--- src/rtl/nibble_compare_sequencer.sv ---
// nibble_compare_sequencer: serial MSB-first nibble magnitude comparator; define EARLY_EXIT_EN to stop at the first unequal nibble
module nibble_compare_sequencer #(
    parameter int WIDTH = 16,
    localparam int NIB = WIDTH / 4,
    localparam int CW = $clog2(NIB + 1),
    localparam int IW = (NIB > 1) ? $clog2(NIB) : 1
) (
    input  logic             clk,
    input  logic             rst,
    input  logic             start_valid,
    output logic             start_ready,
    input  logic [WIDTH-1:0] a,
    input  logic [WIDTH-1:0] b,
    output logic             busy,
    output logic             done,
    output logic             gt,
    output logic             eq,
    output logic             lt,
    output logic [CW-1:0]    nib_count
);
    typedef enum logic [1:0] {IDLE, CMP, DONE} state_t;
    state_t state, state_n;
    logic [WIDTH-1:0] a_r, b_r;
    logic [IW-1:0] idx;
    logic sgt, slt, ngt, nlt, fin, first;
    logic [3:0] na, nb;
    assign start_ready = state == IDLE;
    assign busy = state == CMP;
    assign done = state == DONE;
    // nibble slice compare, sticky merge and exit decision for the current CMP cycle
    always_comb begin
        na = a_r[4*idx +: 4];
        nb = b_r[4*idx +: 4];
        first = !(sgt || slt);
        ngt = sgt || (first && na > nb);
        nlt = slt || (first && na < nb);
`ifdef EARLY_EXIT_EN
        fin = idx == '0 || na != nb;
`else
        fin = idx == '0;
`endif
    end
    // state register
    always_ff @(posedge clk) begin
        if (rst) state <= IDLE;
        else state <= state_n;
    end
    // next state: IDLE -> CMP -> DONE -> IDLE
    always_comb begin
        state_n = state;
        case (state)
            IDLE: state_n = start_valid ? CMP : IDLE;
            CMP: state_n = fin ? DONE : CMP;
            default: state_n = IDLE;
        endcase
    end
    // operand capture, nibble walk and registered result; outputs stay clear until exit
    always_ff @(posedge clk) begin
        if (rst) begin
            a_r <= '0;
            b_r <= '0;
            idx <= '0;
            sgt <= 1'b0;
            slt <= 1'b0;
            gt <= 1'b0;
            eq <= 1'b0;
            lt <= 1'b0;
            nib_count <= '0;
        end else if (start_valid && start_ready) begin
            a_r <= a;
            b_r <= b;
            idx <= IW'(NIB - 1);
            sgt <= 1'b0;
            slt <= 1'b0;
            gt <= 1'b0;
            eq <= 1'b0;
            lt <= 1'b0;
            nib_count <= '0;
        end else if (busy) begin
            nib_count <= nib_count + CW'(1);
            sgt <= ngt;
            slt <= nlt;
            idx <= idx - IW'(1);
            if (fin) begin
                gt <= ngt;
                lt <= nlt;
                eq <= !(ngt || nlt);
            end
        end
    end
endmodule

--- config.mk ---
export PLATFORM = ihp-sg13g2
export DESIGN_NAME = nibble_compare_sequencer
export DESIGN_NICKNAME = d
export VERILOG_FILES = /design/src/rtl/nibble_compare_sequencer.sv
export SDC_FILE = /design/constraint.sdc
export NUM_CORES = 1
export LEC_CHECK = 0
export ABC_AREA = 1
export BUFFER_PORTS_ARGS = -buffer_cell sg13g2_buf_2
export CAP_MARGIN = 30
export CORE_MARGIN = 20
export CORE_UTILIZATION = 50
export CTS_BUF_LIST = sg13g2_buf_16
export DETAILED_ROUTE_END_ITERATION = 16
export GPL_TIMING_DRIVEN = 0
export PLACE_DENSITY = 0.73
export SLEW_MARGIN = 20
export SYNTH_ARGS = -nofsm -noshare
export SYNTH_HDL_FRONTEND = slang
export SYNTH_SLANG_ARGS = --single-unit
--- constraint.sdc ---
create_clock -name clk -period 3.9 [get_ports clk]
set_clock_uncertainty 0.2 [all_clocks]
set_input_delay 0.585 -clock clk [delete_from_list [all_inputs] [get_ports clk]]
set_output_delay 0.585 -clock clk [all_outputs]
set_load 0.03 [all_outputs]
### Yosys cells after proc, flatten, opt, wreduce, memory -nomap -nowiden

Index checks and enable logic that the tools add are counted.

| storage, ports and cells | value |
|---|---|
| bits in registers | 44 |
| word-level logic and storage cells | 37 |
| output and inout port bits | 9 |

| cells by class | value |
|---|---|
| reduce and logical (&&, ||, !) cells | 14 |
| shifts and indexed selects | 2 |
| add/subtract/negate cells | 2 |
| $lt $le $gt $ge | 2 |
| equality and inequality tests | 2 |
| mux-type cells | 5 |

Operator list:

| cell | count |
|---|---|
| variable part select 16 x 5 -> 4 bit | 2 |
| 2-to-1 mux 2 bit | 3 |
| greater-than comparator 4 bit | 1 |
| zero test 2 bit | 2 |
| logical OR 1 bit | 4 |
| less-than comparator 4 bit | 1 |
| case mux 2 bit (2 select lines) | 1 |
| adder 3 x 1 -> 3 bit (second input constant) | 1 |
| logical AND 1 bit | 3 |
| equality test 2 x 1 -> 1 bit (second input constant) | 1 |
| equality test 2 bit (second input constant) | 1 |
| zero test 1 bit | 2 |
| AND reduction 2 bit | 1 |
| nonzero test 2 bit | 1 |
| OR reduction 2 bit | 1 |
| subtractor 2 x 1 -> 2 bit (second input constant) | 1 |
| 2-to-1 mux 1 bit | 1 |

### Longest topological paths before layout

Gate-level depths: netlist of run 1.

| logic depth | value |
|---|---|
| depth after elaboration | 6 |
| depth in mapped cells | 15 |
| gate-level depth less buffers | 14 |

### Least setup slack after synthesis of run 1

Ideal clock, no wire load.

| path | value |
|---|---|
| kind | input -> register |
| from | input start_valid |
| to | register a_r[0] |
| data arrival time | 1.100 ns |
| stages | 5 |
| slack | 2.476 ns |
| setup time | 0.124 ns |
| buffers on the path | 2 |
| cells stage by stage | nand2_1 buf_1 buf_1 o21ai_1 a21oi_1 |

| between the ends | value |
|---|---|
| word-level cells in the longest chain between the ends | 1 |

RTL lines:

| element | line | text |
|---|---|---|
| start, declared | 10 | `input logic start_valid,` |
| logical AND 1 bit | 69 | `end else if (start_valid && start_ready) begin` |
| end signal, assigned | 60 | `a_r <= '0;` |
| end signal, assigned | 70 | `a_r <= a;` |
| end, declared | 23 | `logic [WIDTH-1:0] a_r, b_r;` |

No other way between the ends.
A chain may end at the register's enable or synchronous reset.

### Worst setup path after layout of run 1

| path | value |
|---|---|
| from | input start_valid |
| to | register a_r[6] |

The elaborated chain is that of the path after synthesis.

==> results of run 1 <==
-- flip-flops by register name, summed over array words and instances (netlist names) --
signal / count
slt: 1
sgt: 1
eq: 1
b_r: 16
gt: 1
state: 2
idx: 2
a_r: 16
nib_count: 3
lt: 1
-- layout make-up --
| cell class | count | area (µm²) | area share [%] |
|---|---|---|---|
| buffer | 16 | 256 | 4.31 |
| clock buffer | 9 | 408 | 6.87 |
| clock inverter | 4 | 21.8 | 0.367 |
| inverter | 47 | 290 | 4.89 |
| multi-input combinational | 225 | 1990 | 33.5 |
| sequential | 44 | 2160 | 36.3 |
| tie | 44 | 319 | 5.38 |
| timing repair buffer | 58 | 499 | 8.40 |
-- worst max-delay path: stages --
cell     delay, ns
buf_2         0.06
nand2_1       0.06
buf_1         0.13
buf_1         0.22
buf_1         0.15
buf_1         0.18
o21ai_1       0.09
a21oi_1       0.08
-- worst min path at each step --
stage | start | endpoint | depth (start not counted)
6_report | b_r[0] | b_r[0] | 2
2_1_floorplan | b_r[0] | b_r[0] | 2
5_1_grt | b_r[1] | b_r[1] | 2
4_1_cts | b_r[0] | b_r[0] | 2
3_5_place_dp | b_r[0] | b_r[0] | 2
3_3_place_gp | b_r[0] | b_r[0] | 2
-- per-stage QoR --
stage | utilization [%] | setup WS (ns) | hold WS (ns) | cell area (µm²)
CTS | 67.9 | 2.16 | 0.0863 | 5940
finish | 67.9 | 2.17 | 0.0885 | 5940
global route | 67.9 | 2.05 | 0.102 | 5940
floorplan | - | 2.48 | 0.0654 | 5010
detailed placement | 63.0 | 1.99 | 0.0792 | 5510
global placement | 61.7 | 2.19 | 0.0784 | 5400
-- routing by layer --
| metal | wire, µm | up-vias | global-route usage, % | share of wire [%] |
|---|---|---|---|---|
| Metal5 | 0 | - | 0 | 0 |
| Metal4 | 129 | 0 | 0 | 1.4 |
| Metal3 | 3860 | 23 | 10.7 | 43 |
| Metal2 | 4990 | 966 | 17.6 | 56 |
| Metal1 | - | 1260 | - | - |
-- where the power goes --
part	internal, mW	total [mW]	switching [mW]
logic	0.0938	0.227	0.133
registers	0.660	0.679	0.0184
clock network	0.338	0.482	0.144
-- cell usage in the layout (no fill, tap or decap), types with 10 or more instances in the layout --
cell type,synthesis,routed
nor2_2,20,20
o21ai_1,37,37
a21oi_1,38,38
buf_2,1,44
nand2_2,15,15
tiehi,1,44
buf_16,3,12
inv_1,45,49
nand2_1,60,60
buf_1,10,25
nor2_1,25,25
nor3_1,10,10
dfrbpq_1,44,44
-- logic make-up after synthesis --
group / after synthesis / synth area share, %
other: 1 / 0.154
AO/OA/AOI/OAI: 79 / 15.7
buffers and inverters: 63 / 11.6
flip-flops: 44 / 45.9
AND/OR/NAND/NOR: 146 / 26.6
==> results.md, run 1 <==
* Final Max Slew Viols at 0
* DIE HEIGHT at between 100 and 150 µm
* Clk buf depth at 2
* Most common library cells after synthesis: 60 x nand2_1, 45 x inv_1, 44 x dfrbpq_1
* Top_reg_cell synth: dfrbpq_1
* Grt ovf at 0
* Syn Inst Count at ~330
* Inserted Diodes at 0
* Worst R2R Start: idx[0]
* Input/output buffers at 43
* Top cell type by total area after synthesis: dfrbpq_1
* Fraction of layout cells with a size suffix above 1 at 22.8%
* Effective utilization at floorplan at ~54%
* GRT Util Overall at under 10%
* Max-slew headroom at 90.1%
* CTS hold repair buffers at 0
* Kind of critical path: input port to register
* Required @ worst endpoint at 3.73 ns
* Final setup fails at 0
* Via density at 5.03
* YS warnings at 1
* PostCTS Resize Cnt at 0
* CP Capture Type: register
* Hold Path Class: register to register
* Synth area leaders: dfrbpq_1 46%, nand2_1 9.3%, a21oi_1 7.3%
* Vias in the first global route at 2408
* Synth Area per Inst at 14.1 µm²
* Worst vdd ir at just over 0.002 V
* Outcome: finished clean
* Min Tclk post-route at 1.73 ns
* Initial DRC count at 140
* Leakage at approximately 210 nW
* DRT Pass-1 Iters at 4
* ANT nets after route at 0
* FMAX at 577 MHz
* Hold Vio Cnt, Final at 0
* Max cap viols at 0
* Reg2Reg Depth at 13
* CTS clk-pin slew, worst paths at approximately 0.020 ns
* Post-synth top area share at 45.9%
* Final cycle utilization of the critical path at between 40 and 50%
* CTS root buf: buf_16
* Reg-to-reg endpoint: gt
* Total Power at about 1.4 mW
* Most common cell in the synthesized netlist: nand2_1
* Register area share after synthesis at 45.9%
* RSZ-0062 raised after global routing: false
* H-tree depth at 3
* Core ar. at 8750 µm²
* I/O pins at 44
* CP Launch Point: start_valid
* Num CTS Buffers at 9
* Mapped Area at around 4700 µm²
* Drc violations at 0
* Fillers at 462
* Chip Width at 137 µm
* Sum of negative setup slack at 0 ns
* Max-fanout violation count at 0
* CTS tree: built
* Placer Congestion at slightly above 0.5
* Pin count of the biggest net entering global routing at 9
* Worst-skew pair later-pin latency at 0.17 ns
* Post-Place Cells at between 400 and 500
* Initial antenna violation count at 0
* R2R Setup Slk at 2.24 ns
* Layout area overhead at 26.4%
* Nets at 480
* Post-Route WL at between 8000 and 9000 µm
* CP max FO at 8
* Worst slew pin tran at between 0.2 and 0.25 ns
* Pwr Density at 234 nW/µm²
* FF+latch count, synth at 44
* TritonCTS sink count at 44
* Number of placement rows at 24
* Full die area at 18800 µm²
* Crit start category: input port
* Post-CTS Setup Inserts at 0
* Critical path arrival at around 1.6 ns
* Final non-filler cell total at 447
* Distinct cell type count after synthesis at 24
* WL per Instance at about 20 µm
* CP endpoint: a_r[6]
* DP Wirelength at around 7100 µm
* Global-route wire length before repair at 14700 µm
* Tap cell count at 0
* DR vias at 2249
(Power assumes the default switching activity.)
==> run 2: changes to the inputs <==
--- a/config.mk
+++ b/config.mk
@@ -13,7 +13,7 @@
 export CTS_BUF_LIST = sg13g2_buf_16
 export DETAILED_ROUTE_END_ITERATION = 16
 export GPL_TIMING_DRIVEN = 0
-export PLACE_DENSITY = 0.73
+export PLACE_DENSITY = 0.76
 export SLEW_MARGIN = 20
 export SYNTH_ARGS = -nofsm -noshare
 export SYNTH_HDL_FRONTEND = slang
==> constraint.sdc (replaced) <==
create_clock -name clk -period 1.4 [get_ports clk]
set_clock_uncertainty 0.2 [all_clocks]
set_input_delay 0.21 -clock clk [delete_from_list [all_inputs] [get_ports clk]]
set_output_delay 0.21 -clock clk [all_outputs]
set_load 0.03 [all_outputs]
==> results.md, run 2 (synthesis gave the netlist of run 1 again) <==
* I/O pins at 44
* DIE HEIGHT at 137 µm
* GRT Util Overall at 6.99%
* Reg-to-reg endpoint: gt
* Max cap viols at 0
* Global-route wire length before repair at 14900 µm
* Final cycle utilization of the critical path at 105%
* Effective utilization at floorplan at 53.7%
* Hold Vio Cnt, Final at 0
* Biggest regs: a_r x16, b_r x16, nib_count x3
* CTS root buf: buf_16
* WL per Instance at 20.7 µm
* Finished Core Util at 71.5%
* Crit-path cells: buf_16 > buf_16 > buf_2 > nor2_2 > nor2_1 > nand2b_1 > nand2_2 > nand2_2 > nand2_2 > a21oi_2 > nor2_2 > nand2b_2 > a21oi_2
* Grt ovf at 0
* Number of placement rows at 24
* Final worst slack at -0.0639 ns
* Top Metal Used: Metal4
* Post-Place Cells at between 400 and 500
* Crit start category: register
* Min Tclk post-route at between 1 and 1.5 ns
* DP Wirelength at roughly 7200 µm
* Reg2Reg Depth at 13
* Required @ worst endpoint at around 1.2 ns
* Final Max Slew Viols at 0
* Initial antenna violation count at 0
* Full die area at 18800 µm²
* Worst-skew pair later-pin latency at 0.16 ns
* CTS clk-pin slew, worst paths at 0.02 ns
* Routed Metal3 length at 3850 µm
* Initial DRC count at between 100 and 150
* TritonCTS sink count at 44
* Core ar. at just under 9000 µm²
* Num CTS Buffers at 9
* Tap cell count at 0
* Pwr Density at 634 nW/µm²
* Slowest cell on crit path: dfrbpq_2
* Layout area overhead at 33.2%
* Hold Path Class: input port to register
* DRT Pass-1 Iters at 4
* Commonest cells after routing, fill and taps aside: 49 x inv_1, 48 x buf_2, 44 x nand2_1, 44 x tiehi, 42 x dfrbpq_1
* Final non-filler cell total at roughly 450
* H-tree depth at 3
* CP max FO at 7
* Cell mode on critical path: nand2_2
* Commonest non-fill, non-tap cell in the layout: inv_1
* Inserted Diodes at 0
* Max-slew headroom at 93.0%
* CP peak stage delay at 0.20 ns
* Critical path arrival at 1.31 ns
* WHS Path Cells at 3
* Hold_ws at 0.0524 ns
* Vias in the first global route at ~2400
* FMAX at 683 MHz
* Pin count of the biggest net entering global routing at 9
* Routed length on Metal2 at 5160 µm
* Drc violations at 0
* DR vias at 2331
* Input/output buffers at 43
* WL Metal4 at 375 µm
* Final setup fails at 5
* CP Capture Type: register
* Worst R2R Start: idx[0]
* Post-Route WL at 9380 µm
* Hold Crit Start: b[12]
* Kind of critical path: register to register
* Leakage at approximately 200 nW
* RSZ-0062 raised after global routing: true
* Chip Width at 137 µm
* CTS tree: built
* Worst slew pin tran at around 0.18 ns
* Max-fanout violation count at 0
* ANT nets after route at 0
* Fraction of layout cells with a size suffix above 1 at between 30 and 40%
* Cell family with most CP delay: simple AND/OR/NAND/NOR gates
* Placer Congestion at approximately 0.50
* Nets at 487
* Via density at 5.13
* CP Buf/Inv Count at 3
* Outcome: finished, violations left
* Worst vdd ir at between 0.006 and 0.007 V
* Violated checks: setup timing
* Clk buf depth at 2
* Worst Hold Path EP: b_r[12]
* R2R Setup Slk at -0.06 ns
[run 2: cell types whose count changed in the layout (fill, tap and decap cells not counted), moves of 2 or more]
cell	change
buf_1	-7
buf_8	+4
buf_4	+3
dfrbpq_2	+2
nor3_1	-2
nand2_2	+16
nor3_2	+2
a21oi_1	-2
dfrbpq_1	-2
nand2_1	-16
buf_2	+4
buf_16	+2
a21oi_2	+2
[run 2: what timing repair did]
item | 4_1_cts | 5_1_grt
hold buffers | 1 | 0
resized for setup | 27 | 20
pin swaps | 6 | 17
setup buffers | 3 | 3
setup endpoints to repair | 31 | 28
endpoints found under the hold margin | 3 | 0
[run 2: cell type report]
| cell class | instances | area [µm²] |
|---|---|---|
| fillers | 408 | 2490 |
| flip-flops and latches | 44 | 2160 |
| multi-input cells | 225 | 2080 |
| repair buffers | 65 | 728 |
| clock buffers | 9 | 408 |
| tie cells | 44 | 319 |
| inverters | 47 | 290 |
| plain buffers | 16 | 258 |
| clock inverters | 4 | 21.8 |
[run 2: how the worst max path moves through the flow]
stage                         from      to  slack, ns  cells after the start
after detailed placement    idx[0]      gt      -0.27                     13
after global routing        idx[0]      gt      -0.11                     13
after global placement      idx[1]      gt      -0.02                     12
final                       idx[0]      gt      -0.06                     13
after CTS                   idx[0]      eq      -0.03                     14
after floorplan           state[1]  a_r[0]       0.09                      6
[run 2: where the power goes]
part           switching, mW  total, mW  internal (mW)
Clock                  0.393       1.33          0.941
Sequential            0.0490       1.89           1.84
Combinational          0.408      0.744          0.335
[run 2: routing by layer]
metal	track usage [%]	vias to the layer above
Metal5	0	-
Metal3	11.0	51
Metal2	17.8	1000
Metal4	0	0
Metal1	-	1280
[run 2: per-stage QoR]
step	instance area, µm²	setup TNS [ns]	worst slack (ns)	total power [mW]
floorplan	5010	0	0.0877	2.36
global placement	5400	-0.0321	-0.0163	2.49
detailed placement	5510	-3.68	-0.268	2.53
CTS	6120	-0.0616	-0.0298	3.93
global route	6260	-0.716	-0.109	4.11
finish	6260	-0.213	-0.0639	3.97
[run 2: worst reg2reg max path, stage delays in order, from the launching register on]
cell,delay [ns]
dfrbpq_2,0.20
buf_16,0.09
buf_16,0.07
buf_2,0.09
nor2_2,0.04
nor2_1,0.09
nand2b_1,0.10
nand2_2,0.05
nand2_2,0.06
nand2_2,0.05
a21oi_2,0.07
nor2_2,0.09
nand2b_2,0.11
a21oi_2,0.05
==> run 3: changes to the inputs <==
--- a/config.mk
+++ b/config.mk
@@ -8,12 +8,14 @@
 export ABC_AREA = 1
 export BUFFER_PORTS_ARGS = -buffer_cell sg13g2_buf_2
 export CAP_MARGIN = 30
+export CELL_PAD_IN_SITES_DETAIL_PLACEMENT = 1
+export CELL_PAD_IN_SITES_GLOBAL_PLACEMENT = 1
 export CORE_MARGIN = 20
-export CORE_UTILIZATION = 50
+export CORE_UTILIZATION = 40
 export CTS_BUF_LIST = sg13g2_buf_16
 export DETAILED_ROUTE_END_ITERATION = 16
 export GPL_TIMING_DRIVEN = 0
-export PLACE_DENSITY = 0.76
+export PLACE_DENSITY_LB_ADDON = 0.1
 export SLEW_MARGIN = 20
 export SYNTH_ARGS = -nofsm -noshare
 export SYNTH_HDL_FRONTEND = slang
==> results.md, run 3 (synthesis gave the netlist of run 1 again) <==
* WL Metal4 at 158 µm
* Num CTS Buffers at 9
* Critical path arrival at between 1 and 1.5 ns
* Final cycle utilization of the critical path at 104%
* Commonest cells after routing, fill and taps aside: 54 x nand2_1, 49 x inv_1, 49 x buf_2
* TritonCTS sink count at between 40 and 50
* CP peak stage delay at 0.19 ns
* Total Power at just under 4 mW
* Post-Route WL at ~10000 µm
* Routed Metal3 length at 4270 µm
* CTS root buf: buf_16
* Inserted Diodes at 0
* Placement Setup Slack at -0.279 ns
* DRT Pass-1 Iters at 4
* Chip Width at 148 µm
* Hold_ws at around 0.054 ns
* Max-slew headroom at ~90%
* Tap cell count at 0
* Comb pwr share at between 10% and 20%
* Final Max Slew Viols at 0
* Finished Core Util at 56.3%
* CTS tree: built
* CP max FO at 8
* Worst vdd ir at 0.0144 V
* Sequential fraction of design power at 47.7%
* Slowest cell on crit path: dfrbpq_2
* Hold Vio Cnt, Final at 0
* Input/output buffers at 43
* Fraction of layout cells with a size suffix above 1 at between 20 and 30%
* NetSw at 0.864 mW
* Min Tclk post-route at 1.45 ns
* Number of placement rows at 27
* DIE HEIGHT at 148 µm
* Worst R2R Start: idx[0]
* Max cap viols at 0
* Crit start category: register
* DP Wirelength at about 8000 µm
* Leakage at a little under 300 nW
* Initial DRC count at 91
* RSZ-0062 raised after global routing: true
* Required @ worst endpoint at approximately 1.2 ns
* Switching fraction of total power at between 20% and 30%
* Worst-skew pair later-pin latency at about 0.16 ns
* WL per Instance at roughly 23 µm
* P_int at about 3.1 mW
* Clk buf depth at 2
* DR vias at 2333
* CP Buf/Inv Count at 3
* Final worst slack at -0.0544 ns
* Grt ovf at 0
* Full die area at between 20000 and 25000 µm²
* Hold Crit Start: b[13]
* Vias in the first global route at between 2000 and 3000
* Violated checks: setup timing
* Outcome: finished, violations left
* CP Launch Point: idx[0]
* Initial antenna violation count at 0
* Cell mode on critical path: nand2_2
* Final non-filler cell total at 453
* FMAX at 688 MHz
* Final setup fails at 4
* Pin count of the biggest net entering global routing at 9
* Crit-path cells: buf_16 > buf_16 > buf_16 > nor2_2 > nor2_2 > nand2b_2 > nand2_2 > nand2_2 > nand2_2 > nand2_2 > nand2_2 > nor2_2 > nand2b_2 > a21oi_2
* Global-route wire length before repair at around 16000 µm
* Core ar. at 11000 µm²
* Kind of critical path: register to register
* Worst slew pin tran at 0.185 ns
* Via density at 5.15
* Max-fanout violation count at 0
* CP Capture Type: register
* Hold Path Class: input port to register
* Biggest regs: a_r x16, b_r x16, nib_count x3
* Pwr Density at 640 nW/µm²
* Effective utilization at floorplan at between 40% and 50%
* Clock network fraction of design power at 33.9%
* GRT Util Overall at 6.76%
* Routed length on Metal2 at between 5000 and 6000 µm
* H-tree depth at 3
* Layout area overhead at 32.1%
* Nets at 486
* Drc violations at 0
* Placer Congestion at 0.491
* Top Metal Used: Metal4
* Commonest non-fill, non-tap cell in the layout: nand2_1
* Post-Place Cells at 434
* CTS clk-pin slew, worst paths at 0.02 ns
* ANT nets after route at 0
* Cell family with most CP delay: simple AND/OR/NAND/NOR gates
* I/O pins at 44
run 3: cell types whose count changed in the layout (fill, tap and decap cells not counted):
cell,before,now
buf_2,48,49
dlygate4sd3_1,1,2
buf_8,5,4
nand2_1,44,54
buf_4,4,5
nand2_2,31,21
a21oi_2,6,4
buf_1,18,15
a21oi_1,36,38
run 3: final timing paths:
check | to | slack (ns) | depth (start not counted)
min | b_r[13] | 0.05 | 3
max reg2reg | gt | -0.05 | 14
min reg2reg | b_r[1] | 0.09 | 2
max | gt | -0.05 | 14
run 3: final cells by class:
cell class	instances	area (µm²)
plain buffers	16	259
clock buffers	9	408
clock inverters	4	21.8
fillers	796	4810
inverters	47	290
multi-input cells	225	2030
flip-flops and latches	44	2160
tie cells	44	319
repair buffers	64	720
run 3: repair_timing:
item	in CTS	in global routing
setup buffers	2	2
gates resized for setup	26	13
pin swaps	13	10
hold buffers	2	0
endpoints found under the hold margin	2	0
endpoints found under the setup margin	31	31
run 3: worst min-delay path, delay by kind of cell:
family                 cells  cell delay, ns
buffers and inverters      1            0.06
AO/OA/AOI/OAI              2            0.11
run 3: power by group through the flow:
stage	Clock, mW	Combinational, mW	Sequential (mW)
final	1.35	0.732	1.89
after global routing	1.42	0.803	1.90
after CTS	1.38	0.707	1.89
after detailed placement	0	0.640	1.91
after global placement	0	0.602	1.90
after floorplan	0	0.464	1.89
run 3: routing by layer:
layer	GRT usage (%)	up-vias
Metal3	10.3	23
Metal4	0	0
Metal2	17.6	1034
Metal5	0	-
Metal1	-	1276
run 3: stage by stage:
| step | instance area [µm²] | TNS, ns |
|---|---|---|
| 6_report | 6210 | -0.169 |
| 2_1_floorplan | 5010 | 0 |
| 4_1_cts | 6130 | -0.235 |
| 3_3_place_gp | 5400 | -0.135 |
| 5_1_grt | 6210 | -0.641 |
| 3_5_place_dp | 5510 | -5.02 |
